===== src/rtl/snake_pkg.sv =====
// snake_pkg: shared phase encoding and constants for the snake score tracker
package snake_pkg;
  typedef enum logic [1:0] {
    PH_IDLE = 2'd0,
    PH_PLAY = 2'd1,
    PH_OVER = 2'd2
  } phase_t;
  localparam int FOOD_W = 2;
  localparam int LEVEL_MAX = 15;
endpackage


===== src/rtl/snake_player_counter.sv =====
// snake_player_counter: saturating score and length registers for one snake
module snake_player_counter
  import snake_pkg::*;
#(
  parameter int W = 16,
  parameter int INIT_LEN = 3,
  parameter int MAX_LEN = 64
) (
  input  logic              clk,
  input  logic              reset,
  input  logic              clear,
  input  logic              inc_en,
  input  logic [FOOD_W-1:0] value,
  output logic [W-1:0]      score,
  output logic [W-1:0]      length
);
  logic [FOOD_W-1:0] pts;
  logic [W:0] sum;
  // zero-valued food still counts as one point
  assign pts = (value == '0) ? FOOD_W'(1) : value;
  assign sum = {1'b0, score} + {{(W + 1 - FOOD_W){1'b0}}, pts};
  always_ff @(posedge clk) begin
    if (reset || clear) begin
      score  <= '0;
      length <= W'(INIT_LEN);
    end else if (inc_en) begin
      score  <= sum[W] ? '1 : sum[W-1:0];
      length <= (length == W'(MAX_LEN)) ? length : length + W'(1);
    end
  end
endmodule


===== src/rtl/snake_score_tracker.sv =====
// snake_score_tracker: multi-snake score/length, game phase, level and high score.
// SNAKE_SCORE_TRACKER_HISCORE_EN builds the session high-score register.
module snake_score_tracker
  import snake_pkg::*;
#(
  parameter int NUM_PLAYERS = 2,
  parameter int W = 16,
  parameter int INIT_LEN = 3,
  parameter int MAX_LEN = 64,
  parameter int LEVEL_STEP = 5
) (
  input  logic                       clk,
  input  logic                       reset,
  input  logic                       start,
  input  logic [NUM_PLAYERS-1:0]     eaten,
  input  logic [2*NUM_PLAYERS-1:0]   food_value,
  input  logic [NUM_PLAYERS-1:0]     collide,
  output logic [W*NUM_PLAYERS-1:0]   score,
  output logic [W*NUM_PLAYERS-1:0]   length,
  output logic [3:0]                 level,
  output logic [1:0]                 phase,
  output logic                       game_over,
  output logic [W-1:0]               hi_score
);
  localparam int SW = $clog2(2 * LEVEL_STEP);
  phase_t state, state_n;
  logic allowed, clear, any_max, lvl_up;
  logic [SW-1:0] step, step_sum;
  assign allowed = (state == PH_PLAY) && !(|collide);
  assign clear = (state == PH_OVER) && start;
  for (genvar p = 0; p < NUM_PLAYERS; p++) begin : g_player
    snake_player_counter #(.W(W), .INIT_LEN(INIT_LEN), .MAX_LEN(MAX_LEN)) u_cnt (
      .clk    (clk),
      .reset  (reset),
      .clear  (clear),
      .inc_en (eaten[p] && allowed),
      .value  (food_value[FOOD_W*p +: FOOD_W]),
      .score  (score[W*p +: W]),
      .length (length[W*p +: W])
    );
  end
  always_comb begin
    any_max = 1'b0;
    step_sum = step;
    for (int p = 0; p < NUM_PLAYERS; p++) begin
      any_max = any_max | (length[W*p +: W] == W'(MAX_LEN));
      step_sum = step_sum + SW'(eaten[p] && allowed);
    end
    lvl_up = step_sum >= SW'(LEVEL_STEP);
    state_n = (state == PH_IDLE) ? (start ? PH_PLAY : PH_IDLE) :
              (state == PH_PLAY) ? ((|collide || any_max) ? PH_OVER : PH_PLAY) :
              (start ? PH_PLAY : PH_OVER);
  end
  always_ff @(posedge clk) begin
    if (reset) state <= PH_IDLE;
    else state <= state_n;
  end
  // LEVEL_STEP >= NUM_PLAYERS keeps step_sum below 2*LEVEL_STEP, so one subtract suffices
  always_ff @(posedge clk) begin
    if (reset || clear) begin
      step  <= '0;
      level <= '0;
    end else if (lvl_up) begin
      step  <= step_sum - SW'(LEVEL_STEP);
      level <= (level == 4'(LEVEL_MAX)) ? level : level + 4'd1;
    end else begin
      step  <= step_sum;
    end
  end
  assign phase = state;
  assign game_over = (state == PH_OVER);
`ifdef SNAKE_SCORE_TRACKER_HISCORE_EN
  logic [W-1:0] hi_q, hi_max;
  always_comb begin
    hi_max = hi_q;
    for (int p = 0; p < NUM_PLAYERS; p++)
      hi_max = (score[W*p +: W] > hi_max) ? score[W*p +: W] : hi_max;
  end
  always_ff @(posedge clk) begin
    if (reset) hi_q <= '0;
    else hi_q <= hi_max;
  end
  assign hi_score = hi_q;
`else
  assign hi_score = '0;
`endif
endmodule

===== config.mk =====
export PLATFORM = ihp-sg13g2
export DESIGN_NAME = snake_score_tracker
export DESIGN_NICKNAME = d
export VERILOG_FILES = /design/src/rtl/snake_pkg.sv /design/src/rtl/snake_player_counter.sv /design/src/rtl/snake_score_tracker.sv
export SDC_FILE = /design/constraint.sdc
export NUM_CORES = 1
export LEC_CHECK = 0
export BUFFER_PORTS_ARGS = -buffer_cell sg13g2_buf_2
export CAP_MARGIN = 20
export CORE_MARGIN = 35
export CORE_UTILIZATION = 30
export DETAILED_ROUTE_END_ITERATION = 12
export GPL_ROUTABILITY_DRIVEN = 0
export MAX_ROUTING_LAYER = Metal4
export PLACE_DENSITY = 0.53
export SLEW_MARGIN = 10
export SYNTH_ARGS = -nofsm -noshare
export SYNTH_HDL_FRONTEND = slang
export SYNTH_SLANG_ARGS = --single-unit

===== constraint.sdc =====
create_clock -name clk -period 1.9 [get_ports clk]
set_clock_uncertainty 0.2 [all_clocks]
set_input_delay 0.38 -clock clk [delete_from_list [all_inputs] [get_ports clk]]
set_output_delay 0.38 -clock clk [all_outputs]
set_load 0.05 [all_outputs]

Word-level counts from Yosys, hierarchy flattened
Index checks and enable logic that the tools add are counted.
W data, S select, Z words.
{ "classes": {"n_addsub": 8, "mul": 0, "n_div": 0, "n_lt_le_gt_ge": 1, "n_eq_ne": 5, "n_shift": 0, "n_mux": 10, "n_bitwise": 4, "n_reduce_logical": 14} }
{ "op_table": {"columns": ["op", "n"], "rows": [
  ["$add A16 B2 Y17", 2],
  ["$add A16 B1 Y16 const B", 2],
  ["$eq A16 B7 Y1 const B", 2],
  ["$mux W16", 2],
  ["$mux W2", 6],
  ["$add A4 B1 Y4", 2],
  ["$logic_not A2 Y1", 3],
  ["$reduce_and A2 Y1", 3],
  ["$add A4 B1 Y4 const B", 1],
  ["$eq A4 B4 Y1 const B", 1],
  ["$ge A4 B3 Y1 const B", 1],
  ["$logic_and A1 B1 Y1", 4],
  ["$mux W4", 1],
  ["$sub A4 B3 Y4 const B", 1],
  ["$not A1 Y1", 3],
  ["$eq A2 B1 Y1 const B", 1],
  ["$eq A2 B2 Y1 const B", 1],
  ["$logic_or A1 B1 Y1", 2],
  ["$reduce_or A2 Y1", 1],
  ["$logic_not A1 Y1", 1],
  ["$mux W1", 1],
  ["$or A1 B1 Y1", 1]
]} }
{ "word_totals": {"reg_bits": 74, "latchBits": 0, "mem_bits_rw": 0, "romBits": 0, "inputBits": 11, "out_inout_bits": 87, "word_cells": 49, "mem_count": 0} }

Logic depth before layout (Yosys ltp)
Gate-level depths: netlist of run 1.
{ "depth": {"depth_word": 8, "mapped_depth": 7, "depth_no_buf": 5} }

Cells and area by module
Synthesis of run 1 repeated with hierarchy kept, for this count alone.
{ "hier_totals": {"cells_unflattened": 466, "hier_area_um2": 7553.3} }
{ "modules_own_cells": {"columns": ["module", "n_inst", "cells_per_inst", "area_each_um2"], "rows": [
  ["snake_player_counter", 2, 166, 2917.6],
  ["snake_score_tracker", 1, 134, 1718.2]
]} }

Worst setup path after synthesis of run 1
OpenSTA, ideal clock, no wires.
{ "synth_timing": {"kind": "register to register", "start": "register state[1] (netlist: phase[1])", "end": "register g_player[1].u_cnt.score[10]", "arrival_time_ps": 1446, "required_time_ps": 1559, "setup_slack_ps": 112, "stages_incl_launch_ff": 7, "n_path_buf": 3, "synth_period_minus_slack_ps": 1788, "cell_sequence": "dfrbpq_1 -> nor2b_1 -> a21o_1 -> buf_1 -> buf_1 -> buf_1 -> a221oi_1"} }
{ "synth_between": {"elab_chain_cells": 3} }
{ "synth_rtl": {"columns": ["item", "line", "source"], "rows": [
  ["from (decl)", "snake_score_tracker.sv:26", "phase_t state, state_n;"],
  ["from (signal assigned)", "snake_score_tracker.sv:56", "else state <= state_n;"],
  ["$eq A2 B2 Y1", null, null],
  ["named net game_over", "snake_score_tracker.sv:22", "output logic game_over,"],
  ["$logic_and A1 B1 Y1", "snake_score_tracker.sv:30", "assign clear = (state == PH_OVER) && start;"],
  ["$logic_or A1 B1 Y1", "snake_player_counter.sv:23", "if (reset || clear) begin"],
  ["to (signal assigned)", "snake_player_counter.sv:27", "score <= sum[W] ? '1 : sum[W-1:0];"],
  ["to (decl)", "snake_player_counter.sv:14", "output logic [W-1:0] score,"]
]} }
The timed path passes the listed nets, and every way through them passes these cells.
A chain may end at the register's enable or synchronous reset.

Worst setup path in the final report of run 1
{ "layout_timing": {"start": "register state[0] (netlist: phase[0])", "end": "register g_player[0].u_cnt.score[9]"} }
{ "layout_between": {"elab_chain_cells": 3} }
{ "layout_rtl": {"columns": ["item", "line"], "rows": [
  ["$eq A2 B1 Y1 or $eq A2 B2 Y1 (tied branches)", "snake_score_tracker.sv:29, snake_score_tracker.sv:30"],
  ["$logic_and A1 B1 Y1 (on tied branches)", "snake_score_tracker.sv:29, snake_score_tracker.sv:30"],
  ["$logic_and A1 B1 Y1 or $logic_or A1 B1 Y1 (tied branches)", "snake_score_tracker.sv:36, snake_player_counter.sv:23"],
  ["to (signal assigned)", "snake_player_counter.sv:27"],
  ["to (decl)", "snake_player_counter.sv:14"]
]} }
Parallel ways exist; a longest one is shown, timed or not.

==> impl_metrics.csv, run 1 <==
group,metric,value,unit
drt,wl_metal4,357,um
cts,root_buffer,"buf_8",
sta,tns,0,ns
worst_setup_path,crit_fanout,6,
cts,clock_sinks,74,
cts,htree_levels,4,
placement,portBuffers,81,
synth,synth-compound-area-share,9.70,%
floorplanning,taps,0,
drt,drt_iter0_markers,203,
sta,rsz0062_at_grt,"no",
sta,drv_fanout,1,
finish,fin_nets,681,
sta,relSlewSlack,84.4,%
synth,ys_seq_area_share,46.3,%
power,p_per_area,415,nW/um^2
cts,cts_tree,"done",
worst_setup_path,required,1.87,ns
cts,path_clk_slew,0.03,ns
finish,finish.utilization,38.3,%
drt,route.detailed.drc,0,
worst_hold_path,min_path_type,"in2reg",
sta,setup_viol,0,
cts,clk-insertion-delay-late,0.30,ns
cts,clock_path_buffers,2,
sta,finalWorstSetupSlack,0.219,ns
synth,syn_area,7830,sq um
global_routing,grt_start_max_net_pins,17,
drt,via_per_inst,5.65,
global_routing,grt_pass1_wl,26800,um
floorplanning,core_area,25600,sq um
placement,hpwl,14600,um
global_routing,antenna_found_initial,0,
cts,holdBufCountCts,0,
run_status,status,"finished with violations",
global_routing,grt_overflow,0,
synth,ys_seq_elements,74,
synth,yosys.area_share.simple,29.3,%
worst_setup_path,crit_chain,"nor2b_2 > nand3_1 > nor4_2 > buf_1 > a21oi_1 > nor3_2",
floorplanning,io_pins,98,
worst_setup_path,crit_path_max_incr_delay,0.28,ns
finish,seq_area,3630,sq um
floorplanning,dieHeight,232,um
synth,ys_types,35,
worst_setup_path,criticalPathCategory,"reg2reg",
synth,synthCells,499,
sta,period_needed,1.68,ns
placement,post-place-ws,0.0461,ns
drt,drtAntennaViolNets,0,
worst_setup_path,cp_slowest_cell,"nand3_1",
power,p_leak,1.03,uW
run,drv_cap,0,
power,design_power_total,4070,uW
finish,fill_cells,1659,
cts,numCtsBuffers,17,
finish,area_growth,25.3,%
synth,synth_comb_area_leader,"simple AND/OR/NAND/NOR gates",
sta,hold_violations,0,
finish,diodes,0,
power,ir_drop,9570,uV
sta,min_period_over_period,88.5,%
drt,vias,3810,
finish,multi_input_area,3650,sq um
floorplanning,dieWidth,232,um
drt,wl_metal2,9480,um
global_routing,first_global_vias,3841,
worst_setup_path,worstPathArrival,1.65,ns
sta,drv_slew,0,
synth,synth_area_per_cell,15.7,sq um
floorplanning,start_util,30.6,%
synth,synth_xor_area_share,6.67,%
finish,layout-drive-gt1-share,17.1,%
run_status,violations,"max-fanout violations",
cts,postCtsSetupBuffers,0,
synth,synthMuxAreaShare,0.926,%
worst_setup_path,endpoint_kind,"flip-flop",
sta,tightest_slew,0.391,ns
floorplanning,rows,42,
synth,yosys_warnings,1,
worst_setup_path,critPathLaunchType,"flip-flop",
drt,dr_wl_metal3,8160,um
floorplanning,dieArea,53600,sq um
drt,dr.pass1.iters,5,
cts,cts_resized,0,
sta,clock.fmax,0.595,GHz
drt,routed_wl,18000,um
drt,wire_per_inst,26.7,um
global_routing,grtUsageTotal,6.12,%
-- routing by layer --
metal | part of all wire (%) | global-route usage, % | vias up
Metal4 | 2.0 | 0.0316 | 0
Metal2 | 53 | 10.5 | 1687
Metal1 | - | - | 2052
Metal5 | 0 | - | -
Metal3 | 45 | 7.47 | 71
-- metrics by stage --
| stage | hold slack, ns | instance area, sq um | cells |
|---|---|---|---|
| final | 0.0256 | 9810 | 674 |
| after floorplan | 0.182 | 8470 | 587 |
| after global placement | 0.103 | 9030 | 651 |
| after CTS | 0.00962 | 9810 | 674 |
| after global routing | 0.0126 | 9810 | 674 |
| after detailed placement | 0.0912 | 9030 | 651 |
-- flip-flops by register name, summed over array words and instances (netlist names) --
name	count
g_player.u_cnt.score	32
level	4
phase	2
g_player.u_cnt.length	32
step	4
-- cell usage in the layout (no fill, tap or decap), drive strengths merged --
cell	instances
a221oi	9
nor3	36
and3	9
a22oi	1
inv	28
or3	4
buf	131
or2	6
nor2b	5
o21ai	22
nor2	45
a21o	8
nand3	29
xnor2	18
nand3b	2
nand2	29
mux2	4
nand2b	7
nand4	14
xor2	18
and4	13
a21oi	35
tiehi	74
dfrbpq	74
nor4	24
and2	13
tielo	16
-- cell type report --
| type | instances | area share [%] |
|---|---|---|
| multi-input combinational | 351 | 37.2 |
| sequential | 74 | 36.9 |
| clock buffer | 17 | 7.64 |
| clock inverter | 6 | 0.333 |
| inverter | 22 | 1.22 |
| timing repair buffer | 114 | 10.0 |
| tie | 90 | 6.66 |
-- cell usage after synthesis --
cell / instances / area (sq um)
nand2_2: 1 / 10.9
buf_4: 4 / 58.1
inv_1: 22 / 120
tielo: 1 / 7.26
nor2b_1: 4 / 36.3
nand2_1: 28 / 203
buf_1: 36 / 261
xor2_1: 18 / 261
nor3_2: 4 / 65.3
and4_1: 13 / 189
nor4_1: 19 / 207
xnor2_1: 18 / 261
a21oi_1: 35 / 318
buf_2: 9 / 81.6
nand4_1: 14 / 152
and3_1: 9 / 114
a221oi_1: 9 / 131
nor4_2: 5 / 109
a22oi_1: 1 / 10.8
tiehi: 1 / 7.26
nor2_2: 1 / 10.9
and2_1: 13 / 118
a21o_1: 8 / 102
dfrbpq_1: 74 / 3630
nor2b_2: 1 / 12.7
nand3_1: 29 / 263
nor2_1: 44 / 319
mux2_1: 4 / 72.6
o21ai_1: 22 / 200
or3_1: 4 / 50.8
nor3_1: 32 / 290
or2_1: 6 / 54.4
nand3b_1: 2 / 25.4
nand2b_1: 7 / 63.5
buf_8: 1 / 23.6
-- kinds of logic (layout without fill, tap and decap cells) --
kind of cell           after synthesis  after routing
multiplexers                         4              4
AO/OA/AOI/OAI                       75             75
other                                2             90
flip-flops                          74             74
XOR/XNOR                            36             36
buffers and inverters               72            159
AND/OR/NAND/NOR                    236            236
-- report_power, final --
| part | switching (uW) | internal [uW] |
|---|---|---|
| logic | 118 | 31.3 |
| registers | 6.58 | 2110 |
| clock network | 540 | 1270 |
-- worst max-delay path, delay by kind of cell (launching register included) --
kind	cells	cell delay, ns
compound gates	1	0.10
buf+inv	1	0.17
flops	1	0.23
simple gates	4	0.86
-- worst paths after layout --
path                              start                          to  slack, ns  cells after the start
max                            phase[0]  g_player[0].u_cnt.score[9]       0.22                      6
max reg2reg                    phase[0]  g_player[0].u_cnt.score[9]       0.22                      6
min reg2reg  g_player[0].u_cnt.score[3]  g_player[0].u_cnt.score[3]       0.10                      2
min                               reset                    phase[0]       0.03                      2
Power figures use the tool's default switching activity.
==> run 2, diff against run 1 <==
--- a/config.mk
+++ b/config.mk
@@ -13,6 +13,7 @@
 export GPL_ROUTABILITY_DRIVEN = 0
 export MAX_ROUTING_LAYER = Metal4
 export PLACE_DENSITY = 0.53
+export REMOVE_ABC_BUFFERS = 1
 export SLEW_MARGIN = 10
 export SYNTH_ARGS = -nofsm -noshare
 export SYNTH_HDL_FRONTEND = slang
==> run 2 against run 1 <==
Global-route usage is essentially flat. Clock power is essentially flat. Design area grew 0.67%. Clock-buffer cell count is the same. Die area is the same. The run still ends with max-fanout violations unresolved. Hold slack gained 0.047 ns. Worst setup slack gained 0.083 ns. Sequential share of layout area shrank 0.24 points. Final cell count grew 0.59%. Wire length shrank 0.68%.
==> impl_metrics.csv, run 2 (same netlist as run 1, synthesis figures left out) <==
group,metric,value,unit
run_status,status,"finished with violations",
run_status,violations,"max-fanout violations",
sta,drv_slew,0,
cts,cts_tree,"done",
finish,diodes,0,
cts,clk-insertion-delay-late,0.30,ns
floorplanning,io_pins,98,
drt,vias,3812,
drt,route.detailed.drc,0,
worst_setup_path,endpoint_kind,"flip-flop",
sta,whs,0.0722,ns
worst_setup_path,critPathLaunchType,"flip-flop",
drt,routed_wl,17900,um
finish,fill_cells,1672,
floorplanning,start_util,30.6,%
floorplanning,dieHeight,232,um
run,drv_cap,0,
finish,fin_nets,685,
drt,dr_wl_metal3,7670,um
cts,clock_path_buffers,2,
sta,tightest_slew,0.340,ns
floorplanning,taps,0,
cts,path_clk_slew,0.03,ns
worst_setup_path,criticalPathCategory,"reg2reg",
finish,reg_top3,"g_player.u_cnt.length x32, g_player.u_cnt.score x32",
global_routing,antenna_found_initial,0,
global_routing,grt_overflow,0,
cts,cts_resized,0,
cts,htree_levels,4,
drt,wl_metal2,10000,um
floorplanning,rows,42,
global_routing,grt_pass1_wl,27200,um
drt,via_per_inst,5.62,
power,p_per_area,412,nW/um^2
cts,numCtsBuffers,17,
placement,post-place-ws,0.123,ns
finish,final_common_cell,"buf_2",
finish,layout-drive-gt1-share,17.1,%
drt,wire_per_inst,26.4,um
sta,relSlewSlack,86.4,%
sta,clock.fmax,0.626,GHz
sta,hold_violations,0,
cts,clock_sinks,74,
floorplanning,core_area,25600,sq um
power,p_leak,1.02,uW
drt,drt_iter0_markers,151,
drt,drtAntennaViolNets,0,
global_routing,grt_start_max_net_pins,17,
sta,rsz0062_at_grt,"no",
sta,min_period_over_period,84.1,%
placement,hpwl,14500,um
floorplanning,dieWidth,232,um
power,design_power_total,4070,uW
worst_hold_path,min_path_type,"in2reg",
drt,dr.pass1.iters,4,
placement,portBuffers,81,
finish,layout_common_cells,"buf_2, dfrbpq_1, tiehi",
power,ir_drop,7810,uV
cts,root_buffer,"buf_8",
worst_setup_path,required,1.88,ns
worst_setup_path,crit_fanout,8,
sta,drv_fanout,1,
sta,setup_viol,0,
worst_setup_path,worstPathArrival,1.58,ns
global_routing,first_global_vias,3865,
floorplanning,dieArea,53600,sq um
drt,wl_metal4,206,um
finish,area_growth,26.1,%
global_routing,grtUsageTotal,6.13,%
sta,finalWorstSetupSlack,0.301,ns
sta,period_needed,1.60,ns
-- run 2: cell types whose count changed in the layout (fill, tap and decap cells not counted) --
cell           change
buf_8              +1
buf_1              +2
buf_2              -2
buf_4              +2
dlygate4sd3_1      +1
-- run 2: layout make-up --
class / instances / area (sq um) / area share [%]
flip-flops and latches: 74 / 3630 / 36.7
clock inverters: 6 / 32.7 / 0.331
clock buffers: 17 / 749 / 7.58
multi-input cells: 351 / 3650 / 37.0
tie cells: 90 / 653 / 6.61
inverters: 22 / 120 / 1.21
repair buffers: 118 / 1050 / 10.6
-- run 2: where the power goes --
group          switching [uW]  internal, uW
Sequential               5.80          2110
Combinational             120          34.9
Clock                     536          1270
-- run 2: worst max-delay path, stage by stage, from the launching register on --
cell	delay (ns)
dfrbpq_1	0.21
nand2b_1	0.26
nor4_2	0.33
buf_8	0.16
nand4_1	0.14
xnor2_1	0.13
nor2_1	0.05
-- run 2: final timing paths --
path / end / slack [ns] / depth (start not counted) / from
worst max-delay path: g_player[0].u_cnt.length[6] / 0.30 / 6 / phase[1]
worst min-delay path: phase[0] / 0.07 / 3 / start
worst max register to register: g_player[0].u_cnt.length[6] / 0.30 / 6 / phase[1]
worst min register to register: g_player[0].u_cnt.score[3] / 0.10 / 2 / g_player[0].u_cnt.score[3]
-- run 2: metal layers --
| layer | up-vias | track usage, % | part of all wire [%] |
|---|---|---|---|
| Metal4 | 0 | 0 | 1.2 |
| Metal5 | - | - | 0 |
| Metal3 | 59 | 7.05 | 43 |
| Metal2 | 1698 | 11.1 | 56 |
| Metal1 | 2055 | - | - |
-- run 2: stage by stage --
stage / cell area, sq um / cells / setup TNS [ns] / utilization (%)
after global placement: 9080 / 654 / 0 / 35.5
final: 9880 / 678 / 0 / 38.6
after CTS: 9860 / 677 / 0 / 38.5
after detailed placement: 9080 / 654 / 0 / 35.5
after global routing: 9880 / 678 / 0 / 38.6
after floorplan: 8050 / 537 / -11.37 / -
-- run 2: what timing repair did --
item                      CTS  global route
hold buffers                0             1
hold endpoints to repair    0             1
setup buffers               0             0
==> run 3, diff against run 2 <==
--- a/config.mk
+++ b/config.mk
@@ -5,6 +5,7 @@
 export SDC_FILE = /design/constraint.sdc
 export NUM_CORES = 1
 export LEC_CHECK = 0
+export ABC_AREA = 1
 export BUFFER_PORTS_ARGS = -buffer_cell sg13g2_buf_2
 export CAP_MARGIN = 20
 export CORE_MARGIN = 35
@@ -12,7 +13,7 @@
 export DETAILED_ROUTE_END_ITERATION = 12
 export GPL_ROUTABILITY_DRIVEN = 0
 export MAX_ROUTING_LAYER = Metal4
-export PLACE_DENSITY = 0.53
+export PLACE_DENSITY = 0.55
 export REMOVE_ABC_BUFFERS = 1
 export SLEW_MARGIN = 10
 export SYNTH_ARGS = -nofsm -noshare
==> constraint.sdc (replaced) <==
create_clock -name clk -period 1.4 [get_ports clk]
set_clock_uncertainty 0.2 [all_clocks]
set_input_delay 0.28 -clock clk [delete_from_list [all_inputs] [get_ports clk]]
set_output_delay 0.28 -clock clk [all_outputs]
set_load 0.05 [all_outputs]
==> run 3 against run 2 <==
The run ends with max-fanout violations, negative setup slack unresolved. Clock-buffer cell count unchanged. Combinational power rose by 49%. Global-route usage increased by 0.46 points. Fmax fell by 8.2%. Design area up 13%. Area after synthesis is 6.4% lower. Sequential share of layout area is 4.2 points lower. Flip-flop and latch count did not move. Register-to-register slack got worse by 0.64 ns. Non-clock buffer count up 152. Critical path type unchanged. Critical endpoint is now g_player[0].u_cnt.score[13].
==> impl_metrics.csv, run 3 <==
group,metric,value,unit
run_status,status,"finished with violations",
run_status,violations,"max-fanout violations, negative setup slack",
worst_setup_path,crit_chain,"inv_4 > nor2_2 > nand4_1 > buf_4 > nor3_2 > nand2_2 > buf_2 > nor2_2 > nand3b_1 > nor2_1 > nand3_1 > nand2_1 > nand2_2 > a21oi_2",
sta,finalWorstSetupSlack,-0.341,ns
worst_setup_path,r2r_setup_slack,-0.34,ns
floorplanning,dieArea,51200,sq um
sta,drv_fanout,1,
cts,clock_sinks,74,
finish,fin_nets,846,
power,p_switching,906,uW
drt,wire_per_inst,21.8,um
finish,diodes,0,
global_routing,first_global_vias,4251,
sta,tightest_slew,0.190,ns
drt,drt_iter0_markers,112,
drt,vias,3972,
sta,relSlewSlack,92.4,%
worst_setup_path,cp-startpoint,"phase[0]",
finish,area_growth,52.5,%
worst_setup_path,rr_endpoint,"g_player[0].u_cnt.score[13]",
drt,route.detailed.drc,0,
synth,synth_area_per_cell,15.1,sq um
floorplanning,taps,0,
sta,rsz0062_at_grt,"yes",
sta,clock.fmax,0.574,GHz
floorplanning,io_pins,98,
power,p_leak,0.832,uW
global_routing,antenna_found_initial,0,
synth,synth_comb_area_leader,"simple AND/OR/NAND/NOR gates",
cts,path_clk_slew,0.03,ns
finish,finalNonFillerCells,839,
drt,via_per_inst,4.73,
placement,place_inst,776,
placement,portBuffers,81,
power,design_power_total,5550,uW
sta,period_needed,1.74,ns
run,drv_cap,0,
cts,numCtsBuffers,17,
global_routing,grt_pass1_wl,28000,um
cts,clk-insertion-delay-late,0.30,ns
sta,hold_violations,0,
worst_hold_path,min_path_type,"in2reg",
synth,synth_xor_area_share,6.53,%
sta,setup_viol,69,
sta,min_period_over_period,124,%
sta,drv_slew,0,
synth,ys_seq_elements,74,
floorplanning,dieHeight,226,um
floorplanning,dieWidth,226,um
global_routing,grt_overflow,0,
finish,layout-drive-gt1-share,29.2,%
power,power_frac_clock,44.3,%
cts,root_buffer,"buf_8",
synth,yosys_warnings,1,
power,swShare,16.3,%
power,p_int,4650,uW
synth,syn_area,7330,sq um
power,p_per_area,496,nW/um^2
worst_setup_path,crit_fanout,3,
global_routing,grtUsageTotal,6.59,%
placement,hpwl,14400,um
synth,yosys.area.top_type,"dfrbpq_1",
worst_setup_path,required,1.37,ns
floorplanning,start_util,31.1,%
power,pwr-share-comb,4.2,%
power,seqPwrFrac,51.6,%
global_routing,grt_start_max_net_pins,17,
worst_setup_path,crit_path_max_incr_delay,0.19,ns
synth,yosys.area_share.simple,26.6,%
synth,synthCells,487,
finish,fill_cells,1461,
worst_setup_path,reg2reg_depth,14,
floorplanning,rows,40,
power,ir_drop,5160,uV
cts,clock_path_buffers,2,
cts,cts_tree,"done",
synth,yosys-top-cells-area,"dfrbpq_1, nand2_1, a21oi_1",
worst_setup_path,r2r_start,"phase[0]",
synth,synth_common_cells,"dfrbpq_1, nand2_1, inv_1, nor2_1, a21oi_1",
finish,reg_top3,"g_player.u_cnt.length x32, g_player.u_cnt.score x32",
worst_setup_path,cp_slowest_cell,"dfrbpq_2",
worst_setup_path,critPathLaunchType,"flip-flop",
finish,layout_common_cells,"buf_1, buf_2, tiehi",
worst_setup_path,worstPathArrival,1.71,ns
placement,post-place-ws,-0.550,ns
cts,htree_levels,4,
worst_setup_path,endpoint_kind,"flip-flop",
drt,dr.pass1.iters,5,
sta,tns,-14.57,ns
synth,yosysMostFrequentCell,"dfrbpq_1",
synth,ys_seq_area_share,49.4,%
sta,whs,0.0483,ns
floorplanning,core_area,23600,sq um
synth,synthFlopType,"dfrbpq_1",
synth,synth_top_area_share,49.4,%
finish,final_common_cell,"buf_1",
drt,drtAntennaViolNets,0,
worst_setup_path,criticalPathCategory,"reg2reg",
synth,synthMuxAreaShare,0,%
worst_setup_path,cp-endpoint,"g_player[0].u_cnt.score[13]",
drt,routed_wl,18300,um
synth,ys_types,35,
synth,synth-compound-area-share,9.20,%
[run 3: cell count changes in the layout (fill, tap and decap cells not counted), sizes merged, moves of 7 or more]
| cell | change |
|---|---|
| a21o | -7 |
| nor4 | -14 |
| buf | +152 |
| and2 | -11 |
| and4 | -13 |
| nor2 | +8 |
| inv | +39 |
| nand3 | -10 |
| o21ai | -15 |
| xnor2 | +9 |
| nor3 | -7 |
| a21oi | +19 |
| xor2 | -12 |
| nand2 | +39 |
[run 3: timing repair]
item,4_1_cts,5_1_grt
hold buffers,1,0
hold endpoints to repair,2,0
setup buffers,36,23
setup endpoints to repair,71,74
pin swaps,18,41
resized for setup,45,66
[run 3: through the flow]
stage          utilization (%)  area, sq um
6_report                  47.4        11200
3_5_place_dp              40.8         9610
2_1_floorplan                -         7730
4_1_cts                   46.0        10800
5_1_grt                   47.4        11200
3_3_place_gp              40.8         9610
[run 3: worst min path at each step]
stage / from / end / cells after the start / slack, ns
finish: start / phase[1] / 4 / 0.05
detailed placement: level[3] / level[3] / 2 / 0.10
global route: start / phase[1] / 4 / 0.06
floorplan: reset / phase[0] / 1 / 0.14
CTS: start / phase[1] / 4 / 0.02
global placement: level[3] / level[3] / 2 / 0.1
[run 3: kinds of logic after synthesis]
group	Yosys count
AOI/OAI and AO/OA	66
xor gates and xnor gates	33
buffers and inverters	90
DFF	74
other	2
and+or+nand+nor	222
[run 3: power groups by stage]
stage	registers (uW)	logic [uW]	clock network (uW)
floorplan	2900	110	0
global placement	2890	197	0
detailed placement	2890	199	0
CTS	2860	219	2520
global route	2860	257	2610
finish	2860	231	2460
[run 3: layout make-up]
class / count / area [sq um] / area share [%]
clock buffers: 17 / 749 / 6.70
repair buffers: 270 / 2290 / 20.5
flip-flops and latches: 74 / 3630 / 32.5
multi-input cells: 321 / 3450 / 30.8
tie cells: 90 / 653 / 5.84
clock inverters: 6 / 32.7 / 0.292
inverters: 61 / 377 / 3.37
[run 3: critical path: cells and delay by family (launching register included)]
family | cells | cell delay (ns)
compound gates | 1 | 0.06
simple gates | 10 | 0.90
flops | 1 | 0.19
buf+inv | 3 | 0.25
[run 3: per-layer routing]
layer / share of wire (%) / track usage, % / wire length [um]
Metal2: 55 / 11.7 / 10000
Metal3: 44 / 7.79 / 8080
Metal4: 1.0 / 0 / 184
Metal5: 0 / - / 0
